===== src/rtl/mips_pkg.sv =====
// mips_pkg
//   Shared definitions for the multi-cycle MIPS controller: opcode values
//   decoded from IR[31:26], the controller state encodings, the datapath
//   select codes (ALUOp, ALUSrcB, PCSource) and a packed bundle that carries
//   every control output.
package mips_pkg;

    // Supported opcodes (IR[31:26])
    localparam logic [5:0] OP_RTYPE = 6'b000000;
    localparam logic [5:0] OP_LW    = 6'b100011;
    localparam logic [5:0] OP_SW    = 6'b101011;
    localparam logic [5:0] OP_BEQ   = 6'b000100;
    localparam logic [5:0] OP_J     = 6'b000010;
    localparam logic [5:0] OP_ADDI  = 6'b001000;

    // Controller states. The numeric values are visible on the debug state
    // port, so they are pinned explicitly.
    typedef enum logic [3:0] {
        S_FETCH     = 4'd0,
        S_DECODE    = 4'd1,
        S_MEM_ADDR  = 4'd2,
        S_MEM_READ  = 4'd3,
        S_MEM_WB    = 4'd4,
        S_MEM_WRITE = 4'd5,
        S_EXECUTE   = 4'd6,
        S_R_WB      = 4'd7,
        S_BRANCH    = 4'd8,
        S_JUMP      = 4'd9,
        S_ADDI_EXEC = 4'd10,
        S_ADDI_WB   = 4'd11
    } state_t;

    // ALU operation select
    localparam logic [1:0] ALUOP_ADD   = 2'b00;
    localparam logic [1:0] ALUOP_SUB   = 2'b01;
    localparam logic [1:0] ALUOP_FUNCT = 2'b10;

    // ALU operand B select
    localparam logic [1:0] SRCB_REG      = 2'b00;
    localparam logic [1:0] SRCB_FOUR     = 2'b01;
    localparam logic [1:0] SRCB_IMM      = 2'b10;
    localparam logic [1:0] SRCB_IMM_SHL2 = 2'b11;

    // Next-PC source select
    localparam logic [1:0] PCSRC_ALU    = 2'b00;
    localparam logic [1:0] PCSRC_ALUOUT = 2'b01;
    localparam logic [1:0] PCSRC_JUMP   = 2'b10;

    // Every control output in one bundle so the decode block can clear it
    // with a single default assignment.
    typedef struct packed {
        logic       PCWrite;
        logic       PCWriteCond;
        logic       IorD;
        logic       MemRead;
        logic       MemWrite;
        logic       IRWrite;
        logic       MemtoReg;
        logic       RegDst;
        logic       RegWrite;
        logic       ALUSrcA;
        logic [1:0] ALUSrcB;
        logic [1:0] ALUOp;
        logic [1:0] PCSource;
        logic       illegal_op;
    } ctrl_t;

endpackage


===== src/rtl/mc_control_fsm_if.sv =====
// mc_control_fsm_if
//   Connection between the main controller and the datapath it sequences.
//   Datapath -> controller : opcode (IR[31:26]), mem_ready (memory completes
//                            the current access this cycle)
//   Controller -> datapath : PC/IR/memory/register-file enables, mux selects,
//                            illegal_op pulse, debug state and the
//                            retired-instruction count (CNT_W bits)
//   master : the controller side
//   slave  : the datapath side
interface mc_control_fsm_if #(
    parameter int CNT_W = 32
);
    logic [5:0]       opcode;
    logic             mem_ready;
    logic             PCWrite;
    logic             PCWriteCond;
    logic             IorD;
    logic             MemRead;
    logic             MemWrite;
    logic             IRWrite;
    logic             MemtoReg;
    logic             RegDst;
    logic             RegWrite;
    logic             ALUSrcA;
    logic [1:0]       ALUSrcB;
    logic [1:0]       ALUOp;
    logic [1:0]       PCSource;
    logic             illegal_op;
    logic [3:0]       state;
    logic [CNT_W-1:0] retired;

    modport master (
        input  opcode, mem_ready,
        output PCWrite, PCWriteCond, IorD, MemRead, MemWrite, IRWrite,
               MemtoReg, RegDst, RegWrite, ALUSrcA, ALUSrcB, ALUOp, PCSource,
               illegal_op, state, retired
    );

    modport slave (
        output opcode, mem_ready,
        input  PCWrite, PCWriteCond, IorD, MemRead, MemWrite, IRWrite,
               MemtoReg, RegDst, RegWrite, ALUSrcA, ALUSrcB, ALUOp, PCSource,
               illegal_op, state, retired
    );

endinterface


===== src/rtl/mc_control_fsm.sv =====
// mc_control_fsm
//   Multi-cycle main controller for a shared-ALU / shared-memory MIPS
//   datapath. Steps one instruction at a time through FETCH, DECODE and an
//   opcode-specific tail, stalls the memory states until mem_ready, pulses
//   illegal_op for unsupported opcodes and counts retired instructions.
//   Ports:
//     clk    : rising-edge clock
//     reset  : synchronous, active-high; forces every control output low
//     bus    : mc_control_fsm_if.master (opcode/mem_ready in, controls out)
//   Parameters:
//     CNT_W  : width of the retired-instruction counter (wraps)
module mc_control_fsm
    import mips_pkg::*;
#(
    parameter int CNT_W = 32
) (
    input  logic             clk,
    input  logic             reset,
    mc_control_fsm_if.master bus
);

    state_t           state_q, state_d;
    logic [CNT_W-1:0] retired_q, retired_d;
    logic             retire;
    logic             illegal;
    ctrl_t            ctrl;

    // Next-state logic. Also flags the final cycle of every instruction
    // (retire) and unsupported opcodes seen in DECODE (illegal).
    always_comb begin
        state_d = state_q;
        retire  = 1'b0;
        illegal = 1'b0;
        case (state_q)
            S_FETCH: begin
                if (bus.mem_ready) state_d = S_DECODE;
            end
            S_DECODE: begin
                case (bus.opcode)
                    OP_RTYPE:     state_d = S_EXECUTE;
                    OP_LW, OP_SW: state_d = S_MEM_ADDR;
                    OP_BEQ:       state_d = S_BRANCH;
                    OP_J:         state_d = S_JUMP;
                    OP_ADDI:      state_d = S_ADDI_EXEC;
                    default: begin
                        state_d = S_FETCH;
                        illegal = 1'b1;
                    end
                endcase
            end
            // Only lw and sw reach this state, so anything other than sw is lw.
            S_MEM_ADDR: begin
                state_d = (bus.opcode == OP_SW) ? S_MEM_WRITE : S_MEM_READ;
            end
            S_MEM_READ: begin
                if (bus.mem_ready) state_d = S_MEM_WB;
            end
            S_MEM_WB: begin
                state_d = S_FETCH;
                retire  = 1'b1;
            end
            S_MEM_WRITE: begin
                if (bus.mem_ready) begin
                    state_d = S_FETCH;
                    retire  = 1'b1;
                end
            end
            S_EXECUTE:   state_d = S_R_WB;
            S_R_WB: begin
                state_d = S_FETCH;
                retire  = 1'b1;
            end
            S_BRANCH: begin
                state_d = S_FETCH;
                retire  = 1'b1;
            end
            S_JUMP: begin
                state_d = S_FETCH;
                retire  = 1'b1;
            end
            S_ADDI_EXEC: state_d = S_ADDI_WB;
            S_ADDI_WB: begin
                state_d = S_FETCH;
                retire  = 1'b1;
            end
            // Encodings 12-15 cannot be reached; fall back to FETCH.
            default:     state_d = S_FETCH;
        endcase
        retired_d = retired_q + CNT_W'(retire);
    end

    // State and retired counter. Reset wins over any state, so a stalled or
    // half-finished instruction is simply abandoned.
    always_ff @(posedge clk) begin
        if (reset) begin
            state_q   <= S_FETCH;
            retired_q <= '0;
        end else begin
            state_q   <= state_d;
            retired_q <= retired_d;
        end
    end

    // Output decode. Controls follow the state; mem_ready only gates the
    // FETCH-time PC and IR loads. Everything is held low while reset is high.
    always_comb begin
        ctrl = '0;
        if (!reset) begin
            case (state_q)
                S_FETCH: begin
                    ctrl.MemRead  = 1'b1;
                    ctrl.IorD     = 1'b0;
                    ctrl.ALUSrcA  = 1'b0;
                    ctrl.ALUSrcB  = SRCB_FOUR;
                    ctrl.ALUOp    = ALUOP_ADD;
                    ctrl.PCSource = PCSRC_ALU;
                    ctrl.IRWrite  = bus.mem_ready;
                    ctrl.PCWrite  = bus.mem_ready;
                end
                // Branch target is computed speculatively into ALUOut here.
                S_DECODE: begin
                    ctrl.ALUSrcA    = 1'b0;
                    ctrl.ALUSrcB    = SRCB_IMM_SHL2;
                    ctrl.ALUOp      = ALUOP_ADD;
                    ctrl.illegal_op = illegal;
                end
                S_MEM_ADDR: begin
                    ctrl.ALUSrcA = 1'b1;
                    ctrl.ALUSrcB = SRCB_IMM;
                    ctrl.ALUOp   = ALUOP_ADD;
                end
                S_MEM_READ: begin
                    ctrl.MemRead = 1'b1;
                    ctrl.IorD    = 1'b1;
                end
                S_MEM_WB: begin
                    ctrl.RegWrite = 1'b1;
                    ctrl.MemtoReg = 1'b1;
                    ctrl.RegDst   = 1'b0;
                end
                S_MEM_WRITE: begin
                    ctrl.MemWrite = 1'b1;
                    ctrl.IorD     = 1'b1;
                end
                S_EXECUTE: begin
                    ctrl.ALUSrcA = 1'b1;
                    ctrl.ALUSrcB = SRCB_REG;
                    ctrl.ALUOp   = ALUOP_FUNCT;
                end
                S_R_WB: begin
                    ctrl.RegWrite = 1'b1;
                    ctrl.RegDst   = 1'b1;
                    ctrl.MemtoReg = 1'b0;
                end
                S_BRANCH: begin
                    ctrl.ALUSrcA     = 1'b1;
                    ctrl.ALUSrcB     = SRCB_REG;
                    ctrl.ALUOp       = ALUOP_SUB;
                    ctrl.PCWriteCond = 1'b1;
                    ctrl.PCSource    = PCSRC_ALUOUT;
                end
                S_JUMP: begin
                    ctrl.PCWrite  = 1'b1;
                    ctrl.PCSource = PCSRC_JUMP;
                end
                S_ADDI_EXEC: begin
                    ctrl.ALUSrcA = 1'b1;
                    ctrl.ALUSrcB = SRCB_IMM;
                    ctrl.ALUOp   = ALUOP_ADD;
                end
                S_ADDI_WB: begin
                    ctrl.RegWrite = 1'b1;
                    ctrl.RegDst   = 1'b0;
                    ctrl.MemtoReg = 1'b0;
                end
                default: ctrl = '0;
            endcase
        end
    end

    assign bus.PCWrite     = ctrl.PCWrite;
    assign bus.PCWriteCond = ctrl.PCWriteCond;
    assign bus.IorD        = ctrl.IorD;
    assign bus.MemRead     = ctrl.MemRead;
    assign bus.MemWrite    = ctrl.MemWrite;
    assign bus.IRWrite     = ctrl.IRWrite;
    assign bus.MemtoReg    = ctrl.MemtoReg;
    assign bus.RegDst      = ctrl.RegDst;
    assign bus.RegWrite    = ctrl.RegWrite;
    assign bus.ALUSrcA     = ctrl.ALUSrcA;
    assign bus.ALUSrcB     = ctrl.ALUSrcB;
    assign bus.ALUOp       = ctrl.ALUOp;
    assign bus.PCSource    = ctrl.PCSource;
    assign bus.illegal_op  = ctrl.illegal_op;
    assign bus.state       = state_q;
    assign bus.retired     = retired_q;

endmodule


===== src/flat_wrapper.sv =====
// flat-port wrapper written by rule: the top's interface ports become plain ports
module mc_control_fsm_flat import mips_pkg::*;
#(
    parameter int CNT_W = 32
)
  (clk, reset, bus_opcode, bus_mem_ready, bus_PCWrite, bus_PCWriteCond, bus_IorD, bus_MemRead, bus_MemWrite, bus_IRWrite, bus_MemtoReg, bus_RegDst, bus_RegWrite, bus_ALUSrcA, bus_ALUSrcB, bus_ALUOp, bus_PCSource, bus_illegal_op, bus_state, bus_retired);
  mc_control_fsm_if #(.CNT_W(CNT_W)) bus_i ();
  input  logic clk;
  input  logic reset;
  input wire logic [$bits(bus_i.opcode)-1:0] bus_opcode;
  input wire logic [$bits(bus_i.mem_ready)-1:0] bus_mem_ready;
  output wire logic [$bits(bus_i.PCWrite)-1:0] bus_PCWrite;
  output wire logic [$bits(bus_i.PCWriteCond)-1:0] bus_PCWriteCond;
  output wire logic [$bits(bus_i.IorD)-1:0] bus_IorD;
  output wire logic [$bits(bus_i.MemRead)-1:0] bus_MemRead;
  output wire logic [$bits(bus_i.MemWrite)-1:0] bus_MemWrite;
  output wire logic [$bits(bus_i.IRWrite)-1:0] bus_IRWrite;
  output wire logic [$bits(bus_i.MemtoReg)-1:0] bus_MemtoReg;
  output wire logic [$bits(bus_i.RegDst)-1:0] bus_RegDst;
  output wire logic [$bits(bus_i.RegWrite)-1:0] bus_RegWrite;
  output wire logic [$bits(bus_i.ALUSrcA)-1:0] bus_ALUSrcA;
  output wire logic [$bits(bus_i.ALUSrcB)-1:0] bus_ALUSrcB;
  output wire logic [$bits(bus_i.ALUOp)-1:0] bus_ALUOp;
  output wire logic [$bits(bus_i.PCSource)-1:0] bus_PCSource;
  output wire logic [$bits(bus_i.illegal_op)-1:0] bus_illegal_op;
  output wire logic [$bits(bus_i.state)-1:0] bus_state;
  output wire logic [$bits(bus_i.retired)-1:0] bus_retired;
  assign bus_i.opcode = bus_opcode;
  assign bus_i.mem_ready = bus_mem_ready;
  assign bus_PCWrite = bus_i.PCWrite;
  assign bus_PCWriteCond = bus_i.PCWriteCond;
  assign bus_IorD = bus_i.IorD;
  assign bus_MemRead = bus_i.MemRead;
  assign bus_MemWrite = bus_i.MemWrite;
  assign bus_IRWrite = bus_i.IRWrite;
  assign bus_MemtoReg = bus_i.MemtoReg;
  assign bus_RegDst = bus_i.RegDst;
  assign bus_RegWrite = bus_i.RegWrite;
  assign bus_ALUSrcA = bus_i.ALUSrcA;
  assign bus_ALUSrcB = bus_i.ALUSrcB;
  assign bus_ALUOp = bus_i.ALUOp;
  assign bus_PCSource = bus_i.PCSource;
  assign bus_illegal_op = bus_i.illegal_op;
  assign bus_state = bus_i.state;
  assign bus_retired = bus_i.retired;
  mc_control_fsm #(.CNT_W(CNT_W)) u_core (.clk(clk), .reset(reset), .bus(bus_i));
endmodule

===== config.mk =====
export PLATFORM = ihp-sg13g2
export DESIGN_NAME = mc_control_fsm_flat
export DESIGN_NICKNAME = d
export VERILOG_FILES = /design/src/rtl/mips_pkg.sv /design/src/rtl/mc_control_fsm_if.sv /design/src/rtl/mc_control_fsm.sv /design/src/flat_wrapper.sv
export SDC_FILE = /design/constraint.sdc
export NUM_CORES = 1
export LEC_CHECK = 0
export BUFFER_PORTS_ARGS = -buffer_cell sg13g2_buf_2
export CAP_MARGIN = 10
export CORE_MARGIN = 30
export CORE_UTILIZATION = 40
export CTS_CLUSTER_SIZE = 4
export DETAILED_ROUTE_END_ITERATION = 7
export GPL_TIMING_DRIVEN = 1
export SLEW_MARGIN = 20
export SYNTH_ARGS = -nofsm -noshare
export SYNTH_HDL_FRONTEND = slang
export SYNTH_SLANG_ARGS = --single-unit

===== constraint.sdc =====
create_clock -name clk -period 3.65 [get_ports clk]
set_input_delay 0.365 -clock clk [delete_from_list [all_inputs] [get_ports clk]]
set_output_delay 0.365 -clock clk [all_outputs]
set_load 0.01 [all_outputs]

### Yosys cells after proc, flatten, opt, wreduce, memory -nomap -nowiden

Cells that the tools add are included.

| operators by class | value |
|---|---|
| $add $sub $neg | 1 |
| eq/ne operators | 19 |
| mux-type cells | 20 |
| reduce and logical (&&, ||, !) cells | 9 |

Operators by type and width:

| kind | count |
|---|---|
| 32-bit by 1-bit adder with 32-bit output | 1 |
| 4-bit one-hot mux with 7 select lines | 1 |
| 5-bit one-hot mux with 5 select lines | 1 |
| 4-bit one-hot mux with 5 select lines | 1 |
| 17-bit two-way mux | 1 |
| 4-bit by 3-bit equality test with 1-bit output (second input constant) | 4 |
| 4-bit equality test (second input constant) | 4 |
| 6-bit equality test (second input constant) | 2 |
| 4-bit two-way mux | 3 |
| 3-bit one-hot mux with 3 select lines | 1 |
| 4-bit by 2-bit equality test with 1-bit output (second input constant) | 2 |
| 1-bit two-way mux | 8 |
| 2-bit OR reduction | 4 |
| 6-bit by 2-bit equality test with 1-bit output (second input constant) | 1 |
| 6-bit by 3-bit equality test with 1-bit output (second input constant) | 1 |
| 6-bit by 4-bit equality test with 1-bit output (second input constant) | 1 |
| 6-bit zero test | 1 |
| 2-bit inequality test (second input constant) | 3 |
| 6-bit OR reduction | 1 |
| 5-bit OR reduction | 1 |
| 4-bit by 1-bit equality test with 1-bit output (second input constant) | 1 |
| 4-bit zero test | 1 |
| 1-bit one-hot mux with 2 select lines | 2 |
| 2-bit one-hot mux with 2 select lines | 1 |
| other kinds (2) | 2 |

| storage, ports and cells | value |
|---|---|
| register bits | 36 |
| input bits | 9 |
| output and inout bits | 53 |
| logic and storage cells | 51 |

### Depth between registers and ports, before layout

Gate-level depths: netlist of the first run.

| depth | value |
|---|---|
| depth after elaboration | 5 |
| depth in mapped cells | 9 |
| gate-level depth less buffers | 5 |

### Worst setup path before layout of the first run

OpenSTA, ideal clock, no wires.

| path | value |
|---|---|
| kind | reg2out |
| from | register u_core.state_q[2], in the netlist u_core.bus.state[2] |
| to | output bus_illegal_op |
| arrival | 1.072 ns |
| data required time | 3.285 ns |
| setup slack | 2.213 ns |
| stages on the path, launching flop included | 7 |
| buffers on the path | 3 |
| cells stage by stage | dfrbpq_1 > buf_1 > or2_1 > buf_1 > buf_1 > or4_1 > nor3_1 |

| between the ends | value |
|---|---|
| cells in the longest elaborated chain, start to end | 3 |

Ends and longest elaborated chain:

| item | RTL line | source |
|---|---|---|
| start, declared | mc_control_fsm.sv:22 | `state_t state_q, state_d;` |
| start signal, assigned | mc_control_fsm.sv:99 | `state_q <= state_d;` |
| 4-bit by 1-bit equality test with 1-bit output | mc_control_fsm.sv:34, mc_control_fsm.sv:109 |  |
| 1-bit two-way mux | mc_control_fsm.sv:109 | `case (state_q)` |
| 17-bit two-way mux | mc_control_fsm.sv:108 | `if (!reset) begin` |
| end, declared | flat_wrapper.sv:25 | `output wire logic [$bits(bus_i.illegal_op)-1:0] bus_illegal_op;` |

Every way passes these cells.

### Worst setup path in the final report of the first run

| path | value |
|---|---|
| from | register u_core.state_q[1], in the netlist u_core.bus.state[1] |
| to | output bus_illegal_op |

The elaborated chain is that of the path after synthesis.

==> metrics.yaml, run 1 <==
synth:
  syn_area_um2: 4060
  synthCells: 271
  avgSynthCellArea_um2: 15.0
  synth_sequential_area_ratio_pct: 43.5
  yosysWarnings: 1
  synth_cell_type_count: 28
  synthFlopType: "dfrbpq_1"
  ys_ff_latch: 36
power_and_ir_drop:
  leakage_nw: 313
  power.share.switching_pct: 17.4
  pwr-share-seq_pct: 67.6
  clockPowerShare_pct: 22.8
  p_switching_uw: 139
  power_density_nw_per_um2: 160
  comb_power_share_pct: 9.6
  vdd_drop_max_mv: 2.33
  cellInternalPower_uw: 660
critical_path:
  reg2reg_from: "u_core.bus.retired[7]$_SDFF_PP0_"
  crit_start: "u_core.bus.state[1]$_SDFFE_PP0P_"
  cp.arrival_ns: 1.25
  crit_fanout: 8
  critPathLaunchType: "flip-flop"
  cp-end-kind: "output port"
  r2r_slack_ns: 2.04
  critPathRequiredTime_ns: 3.28
  critical_path_class: "flip-flop to output port"
finish:
  final_nets: 388
  fill_cells: 624
  area_growth_pct: 23.5
  regArea_um2: 1760
  multi_input_area_um2: 2090
  final_layout_size_suffix_gt1_share_pct: 18.9
  final_common_cell: "buf_2"
  antenna_cells: 0
  final_cell_mix: "buf_2 (61), dfrbpq_1 (36), tiehi (36), nor2_1 (29), o21ai_1 (22)"
cts:
  cts_htree_levels: 3
  cts_setup_buffers: 0
  cts_tree: "done"
  cts.sinks: 36
  clkSlewWorstSetupHoldPaths_ns: 0.04
  cts_root_buf: "buf_4"
  cts_buffer_depth: 2
  cts_hold_buf: 0
  cts_resized: 0
  clkLatencyLatePin_ns: 0.22
  cts_buffers: 9
min_path:
  min_from: "u_core.bus.retired[31]$_SDFF_PP0_"
  hp-class: "flip-flop to flip-flop"
grt:
  grt_pass1_wl_um: 13500
  grt_pass1_vias: 2142
  antenna_found_initial: 0
  grt_start_max_net_pins: 9
  gr-total-overflow: 0
  grt.total_usage_pct: 4.63
floorplanning:
  core_um2: 9860
  die_w_um: 161
  rows: 26
  die-area_um2: 25800
  taps: 0
  die_h_um: 161
  boundaryPins: 62
  start_util_pct: 41.1
sta:
  max_freq_mhz: 618
  post-route-min-period_ns: 1.62
  setup_violations: 0
  relSlewSlack_pct: 86.0
  timing_hold_violations_final: 0
  fanout_violations: 0
  worstMarginPinSlew_ns: 0.352
  drv_slew: 0
  rsz0062_at_grt: "no"
  min_period_over_period_pct: 44.3
  hold-worst-slack_ns: 0.315
  setup_tns_ns: 0
  finalClockSkew_ns: 0.00460
run:
  drv_cap: 0
outcome:
  status: "finished clean"
placement:
  gp_congestion: 0.503
  portBuffers: 61
  dp_hpwl_um: 7250
route:
  drc: 0
  wl_um: 8770
  wl_per_cell_um: 23.0
  vias: 2127
  firstDrtPassIters: 4
  dr.first_iter.drc_count: 101
  via_per_inst: 5.58
  drtAntennaViolNets: 0
-- path summary, 6_finish.rpt --
path,endpoint,cells after the start
worst min register to register,u_core.bus.retired[31]$_SDFF_PP0_,2
worst max-delay path,bus_illegal_op,5
worst min-delay path,u_core.bus.retired[31]$_SDFF_PP0_,2
worst max register to register,u_core.bus.retired[18]$_SDFF_PP0_,6
-- area by class of cell --
class,instances,share of cell area (%)
clock buffer,9,2.61
clock inverter,4,0.435
inverter,7,0.761
multi-input combinational,207,41.7
sequential,36,35.2
tie,36,5.22
timing repair buffer,82,14.1
-- kinds of logic (layout without fill, tap and decap cells) --
logic type             count (synthesis)  in the layout  synth area share [%]
other                                  1             36                 0.179
AO/OA/AOI/OAI                         48             48                  11.2
flip-flops                            36             36                  43.5
AND/OR/NAND/NOR                      140            140                  33.5
buffers and inverters                 27            102                  4.88
XOR/XNOR                              19             19                  6.80
-- critical path, stage by stage, from the launching register on --
cell,delay (ns)
dfrbpq_1,0.23
buf_1,0.16
nand2b_1,0.19
or4_1,0.23
nor3_1,0.11
buf_2,0.11
-- per-stage QoR --
stage               utilization [%]  cells  setup slack, ns  total power, mW  instance area (um^2)
global placement               49.2    368             2.10            0.623                  4860
floorplan                         -    306             2.21            0.596                  4310
CTS                            50.8    381             2.01            0.806                  5010
global route                   50.8    381             1.83            0.832                  5010
detailed placement             49.2    368             2.02            0.624                  4860
finish                         50.8    381             2.03            0.800                  5010
-- registers in the layout, summed over array words and instances, names as in the netlist --
name,flops
u_core.bus.state,4
u_core.bus.retired,32
-- cell usage after synthesis, types with 2 or more instances --
master    instances  area [um^2]
a22oi_1           2         21.7
or2_1             6         54.4
nand3_1          15          136
nor4_1            9         98.0
and3_1            4         50.8
buf_1            18          131
xnor2_1           3         43.5
nand4_1          15          163
nor2b_1           8         72.6
nor3_1           12          109
nand3b_1          2         25.4
buf_4             2         29.0
nor2_1           29          210
nand2b_1          2         18.1
or3_1            16          203
nor4_2            2         43.5
o21ai_1          22          200
nand2_1          11         79.8
dfrbpq_1         36         1760
and2_1            7         63.5
a21oi_1          21          191
inv_1             7         38.1
a221oi_1          2         29.0
xor2_1           16          232
-- per-layer routing --
metal | wire length (um) | track usage, % | share of wire (%)
Metal3 | 3730 | 7.25 | 43
Metal2 | 4900 | 11.7 | 56
Metal5 | 0 | 0 | 0
Metal4 | 133 | 0 | 1.5
-- power groups by stage --
stage          clock network [mW]  logic, mW  registers, mW
6_report                    0.182     0.0772          0.541
5_1_grt                     0.206     0.0861          0.540
4_1_cts                     0.188     0.0771          0.540
3_5_place_dp                    0     0.0766          0.547
3_3_place_gp                    0     0.0759          0.547
2_1_floorplan                   0     0.0503          0.546
Power figures use the tool's default switching activity.
==> inputs of run 2 (changes only) <==
Clock period 3.65 ns to 1.5 ns, I/O delays scaled along.
==> run 2 against run 1 <==
Register-to-register slack lost 1.9 ns. Die area unchanged. Core utilization increased by 1.9 points. Non-clock buffer count grew 20. Critical path type is now flip-flop to flip-flop. First-iteration DRC count grew 21%. Critical path depth is 1 higher. Via count increased by 3.0%. Sequential share of layout area decreased by 1.3 points. Clock skew up 0.00068 ns. Worst setup slack lost 1.9 ns. Count of clock-buffer cells in the layout stayed put. Wire length is 3.7% higher.
==> metrics.yaml, run 2 (synthesized netlist as in run 1, its figures left out) <==
sta:
  timing_hold_violations_final: 0
  setup_tns_ns: 0
  relSlewSlack_pct: 89.1
  drv_slew: 0
  post-route-min-period_ns: 1.37
  rsz0062_at_grt: "no"
  finalClockSkew_ns: 0.00527
  fanout_violations: 0
  max_freq_mhz: 729
  min_period_over_period_pct: 91.5
  worstMarginPinSlew_ns: 0.272
  setup_violations: 0
critical_path:
  cp.arrival_ns: 1.47
  crit_family: "simple AND/OR/NAND/NOR gates"
  cpMostUsedCell: "nand4_1"
  r2r_end: "u_core.bus.retired[31]$_SDFF_PP0_"
  path_depth: 6
  worst_path_largest_cell_delay_ns: 0.27
  critPathRequiredTime_ns: 1.60
  r2r_slack_ns: 0.13
  critPathBufInv: 1
  critical_path_class: "flip-flop to flip-flop"
  crit_end: "u_core.bus.retired[31]$_SDFF_PP0_"
  cp-end-kind: "flip-flop"
  reg2reg_from: "u_core.bus.retired[15]$_SDFF_PP0_"
  r2r_cells: 6
  cp_slowest_cell: "nand4_1"
  critPathLaunchType: "flip-flop"
  crit_fanout: 7
  crit_start: "u_core.bus.retired[15]$_SDFF_PP0_"
  crit_chain: "nand4_1 > nor4_2 > buf_1 > nand4_1 > or3_1 > a21oi_1"
outcome:
  status: "finished clean"
route:
  firstDrtPassIters: 4
  wl_per_cell_um: 22.7
  dr.first_iter.drc_count: 122
  drtAntennaViolNets: 0
  vias: 2191
  drc: 0
  via_per_inst: 5.46
  wl_um: 9100
floorplanning:
  start_util_pct: 41.1
  die_h_um: 161
  boundaryPins: 62
  die_w_um: 161
  die-area_um2: 25800
  core_um2: 9860
  taps: 0
  rows: 26
grt:
  grt_start_max_net_pins: 9
  grt_pass1_wl_um: 13800
  gr-total-overflow: 0
  grt.total_usage_pct: 4.75
  antenna_found_initial: 0
  grt_pass1_vias: 2162
cts:
  cts_tree: "done"
  cts_htree_levels: 3
  cts_hold_buf: 0
  clkLatencyLatePin_ns: 0.23
  cts_buffer_depth: 2
  cts_root_buf: "buf_4"
  cts_buffers: 9
  clkSlewWorstSetupHoldPaths_ns: 0.04
  cts.sinks: 36
finish:
  area_growth_pct: 28.1
  final_nets: 408
  final_layout_size_suffix_gt1_share_pct: 20.2
  fin_area_um2: 5200
  largest_reg_flops: 32
  final_common_cell: "buf_2"
  antenna_cells: 0
  fill_cells: 577
  final_cell_mix: "buf_2 (64), buf_1 (36), dfrbpq_1 (36), tiehi (36), nor2_1 (28)"
placement:
  dp_hpwl_um: 7360
  postPlaceCellArea_um2: 4970
  portBuffers: 61
  gp_congestion: 0.503
power_and_ir_drop:
  leakage_nw: 311
  vdd_drop_max_mv: 2.04
  power_density_nw_per_um2: 378
min_path:
  hp-class: "primary input to flip-flop"
run:
  drv_cap: 0
==> run 2: through the flow <==
stage	setup slack (ns)	std cells	power, mW	utilization, %	hold WS [ns]
4_1_cts	0.000909	397	1.98	52.0	0.109
2_1_floorplan	0.139	306	1.45	-	0.290
3_5_place_dp	0.0184	384	1.53	50.4	0.310
6_report	0.127	401	1.96	52.7	0.124
5_1_grt	0.0107	401	2.04	52.7	0.103
3_3_place_gp	0.124	384	1.52	50.4	0.307
==> run 2: layout make-up <==
class / count / area (um^2) / share of cell area, %
multi-input combinational: 207 / 2110 / 40.6
sequential: 36 / 1760 / 33.9
timing repair buffer: 102 / 871 / 16.8
tie: 36 / 261 / 5.03
clock buffer: 9 / 131 / 2.51
inverter: 7 / 38.1 / 0.733
clock inverter: 4 / 21.8 / 0.419
==> run 2: worst min path at each step <==
stage | startpoint | to | slack [ns] | cells past startpoint
after global placement | u_core.bus.retired[31]$_SDFF_PP0_ | u_core.bus.retired[31]$_SDFF_PP0_ | 0.31 | 2
after global routing | reset | u_core.bus.state[1]$_SDFFE_PP0P_ | 0.10 | 2
after CTS | reset | u_core.bus.state[0]$_SDFFE_PP0P_ | 0.11 | 2
after detailed placement | u_core.bus.retired[19]$_SDFF_PP0_ | u_core.bus.retired[19]$_SDFF_PP0_ | 0.31 | 2
after floorplan | reset | u_core.bus.state[3]$_SDFFE_PP0P_ | 0.29 | 2
final | reset | u_core.bus.state[0]$_SDFFE_PP0P_ | 0.12 | 2
==> run 2: timing repair <==
action,4_1_cts,5_1_grt
endpoints found under the setup margin,0,13
setup buffers,0,4
resized for setup,0,6
==> run 2: metal layers <==
| metal | share of wire [%] | wire, um | global-route usage [%] | up-vias |
|---|---|---|---|---|
| Metal5 | 0 | 0 | 0 | - |
| Metal4 | 1.6 | 144 | 0 | 0 |
| Metal3 | 41 | 3750 | 7.42 | 32 |
| Metal2 | 57 | 5200 | 12.1 | 950 |
| Metal1 | - | - | - | 1209 |
==> run 2: power by group <==
part | internal (mW) | total [mW] | switching, mW
Sequential | 1.31 | 1.31 | 0.00552
Combinational | 0.0793 | 0.199 | 0.119
Clock | 0.227 | 0.452 | 0.224
==> inputs of run 3 (changes only) <==
Settings changed: CORE_MARGIN 30 to default, GPL_TIMING_DRIVEN 1 to default, PLACE_DENSITY_LB_ADDON from default to 0.1.
==> run 3 against run 2 <==
Maximum frequency fell by 0.82%. Worst hold slack improved by 0.048 ns. Combinational power barely moved.
==> metrics.yaml, run 3 (synthesized netlist as in run 1, its figures left out) <==
critical_path:
  cp_slowest_cell: "or4_1"
  crit_start: "u_core.bus.state[1]$_SDFFE_PP0P_"
  cp-end-kind: "output port"
  crit_fanout: 8
  cp.arrival_ns: 1.23
  critPathLaunchType: "flip-flop"
  reg2reg_from: "u_core.bus.retired[2]$_SDFF_PP0_"
  crit_chain: "buf_1 > buf_2 > nand2b_1 > or4_1 > nor3_1 > buf_2"
  critical_path_class: "flip-flop to output port"
  critPathRequiredTime_ns: 1.35
  cpMostUsedCell: "buf_2"
  worst_path_largest_cell_delay_ns: 0.23
floorplanning:
  taps: 0
  die_h_um: 136
  die_w_um: 136
  boundaryPins: 62
  core_um2: 9860
  die-area_um2: 18400
  rows: 26
  start_util_pct: 41.1
sta:
  setup_violations: 0
  max_freq_mhz: 723
  fanout_violations: 0
  finalClockSkew_ns: 0.00593
  fin_ws_ns: 0.116
  timing_hold_violations_final: 0
  post-route-min-period_ns: 1.38
  hold-worst-slack_ns: 0.172
  worstMarginPinSlew_ns: 0.247
  drv_slew: 0
  min_period_over_period_pct: 92.3
  relSlewSlack_pct: 90.2
run:
  drv_cap: 0
grt:
  grt_pass1_wl_um: 13500
  grt_start_max_net_pins: 9
  antenna_found_initial: 0
  grt_pass1_vias: 2256
  grt.total_usage_pct: 6.56
  gr-total-overflow: 0
finish:
  final_cell_mix: "buf_2 (69), dfrbpq_1 (36), tiehi (36), buf_1 (32), nor2_1 (28)"
  area_growth_pct: 27.8
  antenna_cells: 0
  fin_util_pct: 52.6
  multi_input_area_um2: 2110
  fill_cells: 616
  final_cell_count_no_fill: 400
  final_common_cell: "buf_2"
  final_layout_size_suffix_gt1_share_pct: 20.8
  largest_reg_flops: 32
  fin_area_um2: 5180
  regArea_um2: 1760
  final_nets: 407
cts:
  cts_tree: "done"
  cts_root_buf: "buf_4"
  cts_htree_levels: 3
  cts_hold_buf: 0
  clkSlewWorstSetupHoldPaths_ns: 0.04
  cts.sinks: 36
  cts_buffers: 9
  clkLatencyLatePin_ns: 0.22
  cts_buffer_depth: 2
route:
  drtAntennaViolNets: 0
  dr.first_iter.drc_count: 137
  drc: 0
  vias: 2205
  wl_um: 8640
  via_per_inst: 5.51
  firstDrtPassIters: 4
  wl_per_cell_um: 21.6
placement:
  gp_congestion: 0.505
  portBuffers: 61
  placed_cells: 383
  pre_cts_slack_ns: 0.106
  postPlaceCellArea_um2: 4970
  dp_hpwl_um: 6670
power_and_ir_drop:
  leakage_nw: 304
  power_density_nw_per_um2: 380
  vdd_drop_max_mv: 2.47
min_path:
  min_from: "bus_opcode[4]"
  hp-class: "primary input to flip-flop"
outcome:
  status: "finished clean"
[run 3: where the power goes]
part | switching [mW] | total, mW | internal, mW
Sequential | 0.00733 | 1.32 | 1.31
Clock | 0.229 | 0.457 | 0.228
Combinational | 0.120 | 0.198 | 0.0783
[run 3: final cells by class]
| type | instances | share of cell area [%] |
|---|---|---|
| multi-input cells | 207 | 40.7 |
| flip-flops and latches | 36 | 34.0 |
| repair buffers | 101 | 16.6 |
| tie cells | 36 | 5.04 |
| clock buffers | 9 | 2.52 |
| inverters | 7 | 0.735 |
| clock inverters | 4 | 0.420 |
[run 3: worst max-delay path, delay by kind of cell (launching register included)]
family        cells  cell delay, ns
buf+inv           3            0.35
flops             1            0.20
simple gates      3            0.46
[run 3: worst paths after layout]
kind | cells past startpoint | slack (ns) | to
setup / recovery | 6 | 0.12 | bus_illegal_op
setup reg to reg | 6 | 0.13 | u_core.bus.retired[19]$_SDFF_PP0_
hold / removal | 4 | 0.17 | u_core.bus.state[3]$_SDFFE_PP0P_
hold reg to reg | 2 | 0.32 | u_core.bus.retired[31]$_SDFF_PP0_
[run 3: repair_timing]
action                     in CTS  in global routing
setup buffers                   1                  3
setup endpoints to repair       5                 18
resized for setup               1                  7
pin swaps                       0                  3
[run 3: through the flow]
| step | power (mW) | setup TNS [ns] |
|---|---|---|
| after floorplan | 1.45 | 0 |
| after global placement | 1.52 | 0 |
| after detailed placement | 1.52 | 0 |
| after CTS | 1.99 | 0 |
| after global routing | 2.06 | -0.000642 |
| final | 1.97 | 0 |
[run 3: per-layer routing]
layer / wire, um / part of all wire [%] / global-route usage [%]
Metal2: 4710 / 54 / 16.3
Metal3: 3780 / 44 / 10.6
Metal5: 0 / 0 / 0
Metal4: 154 / 1.8 / 0
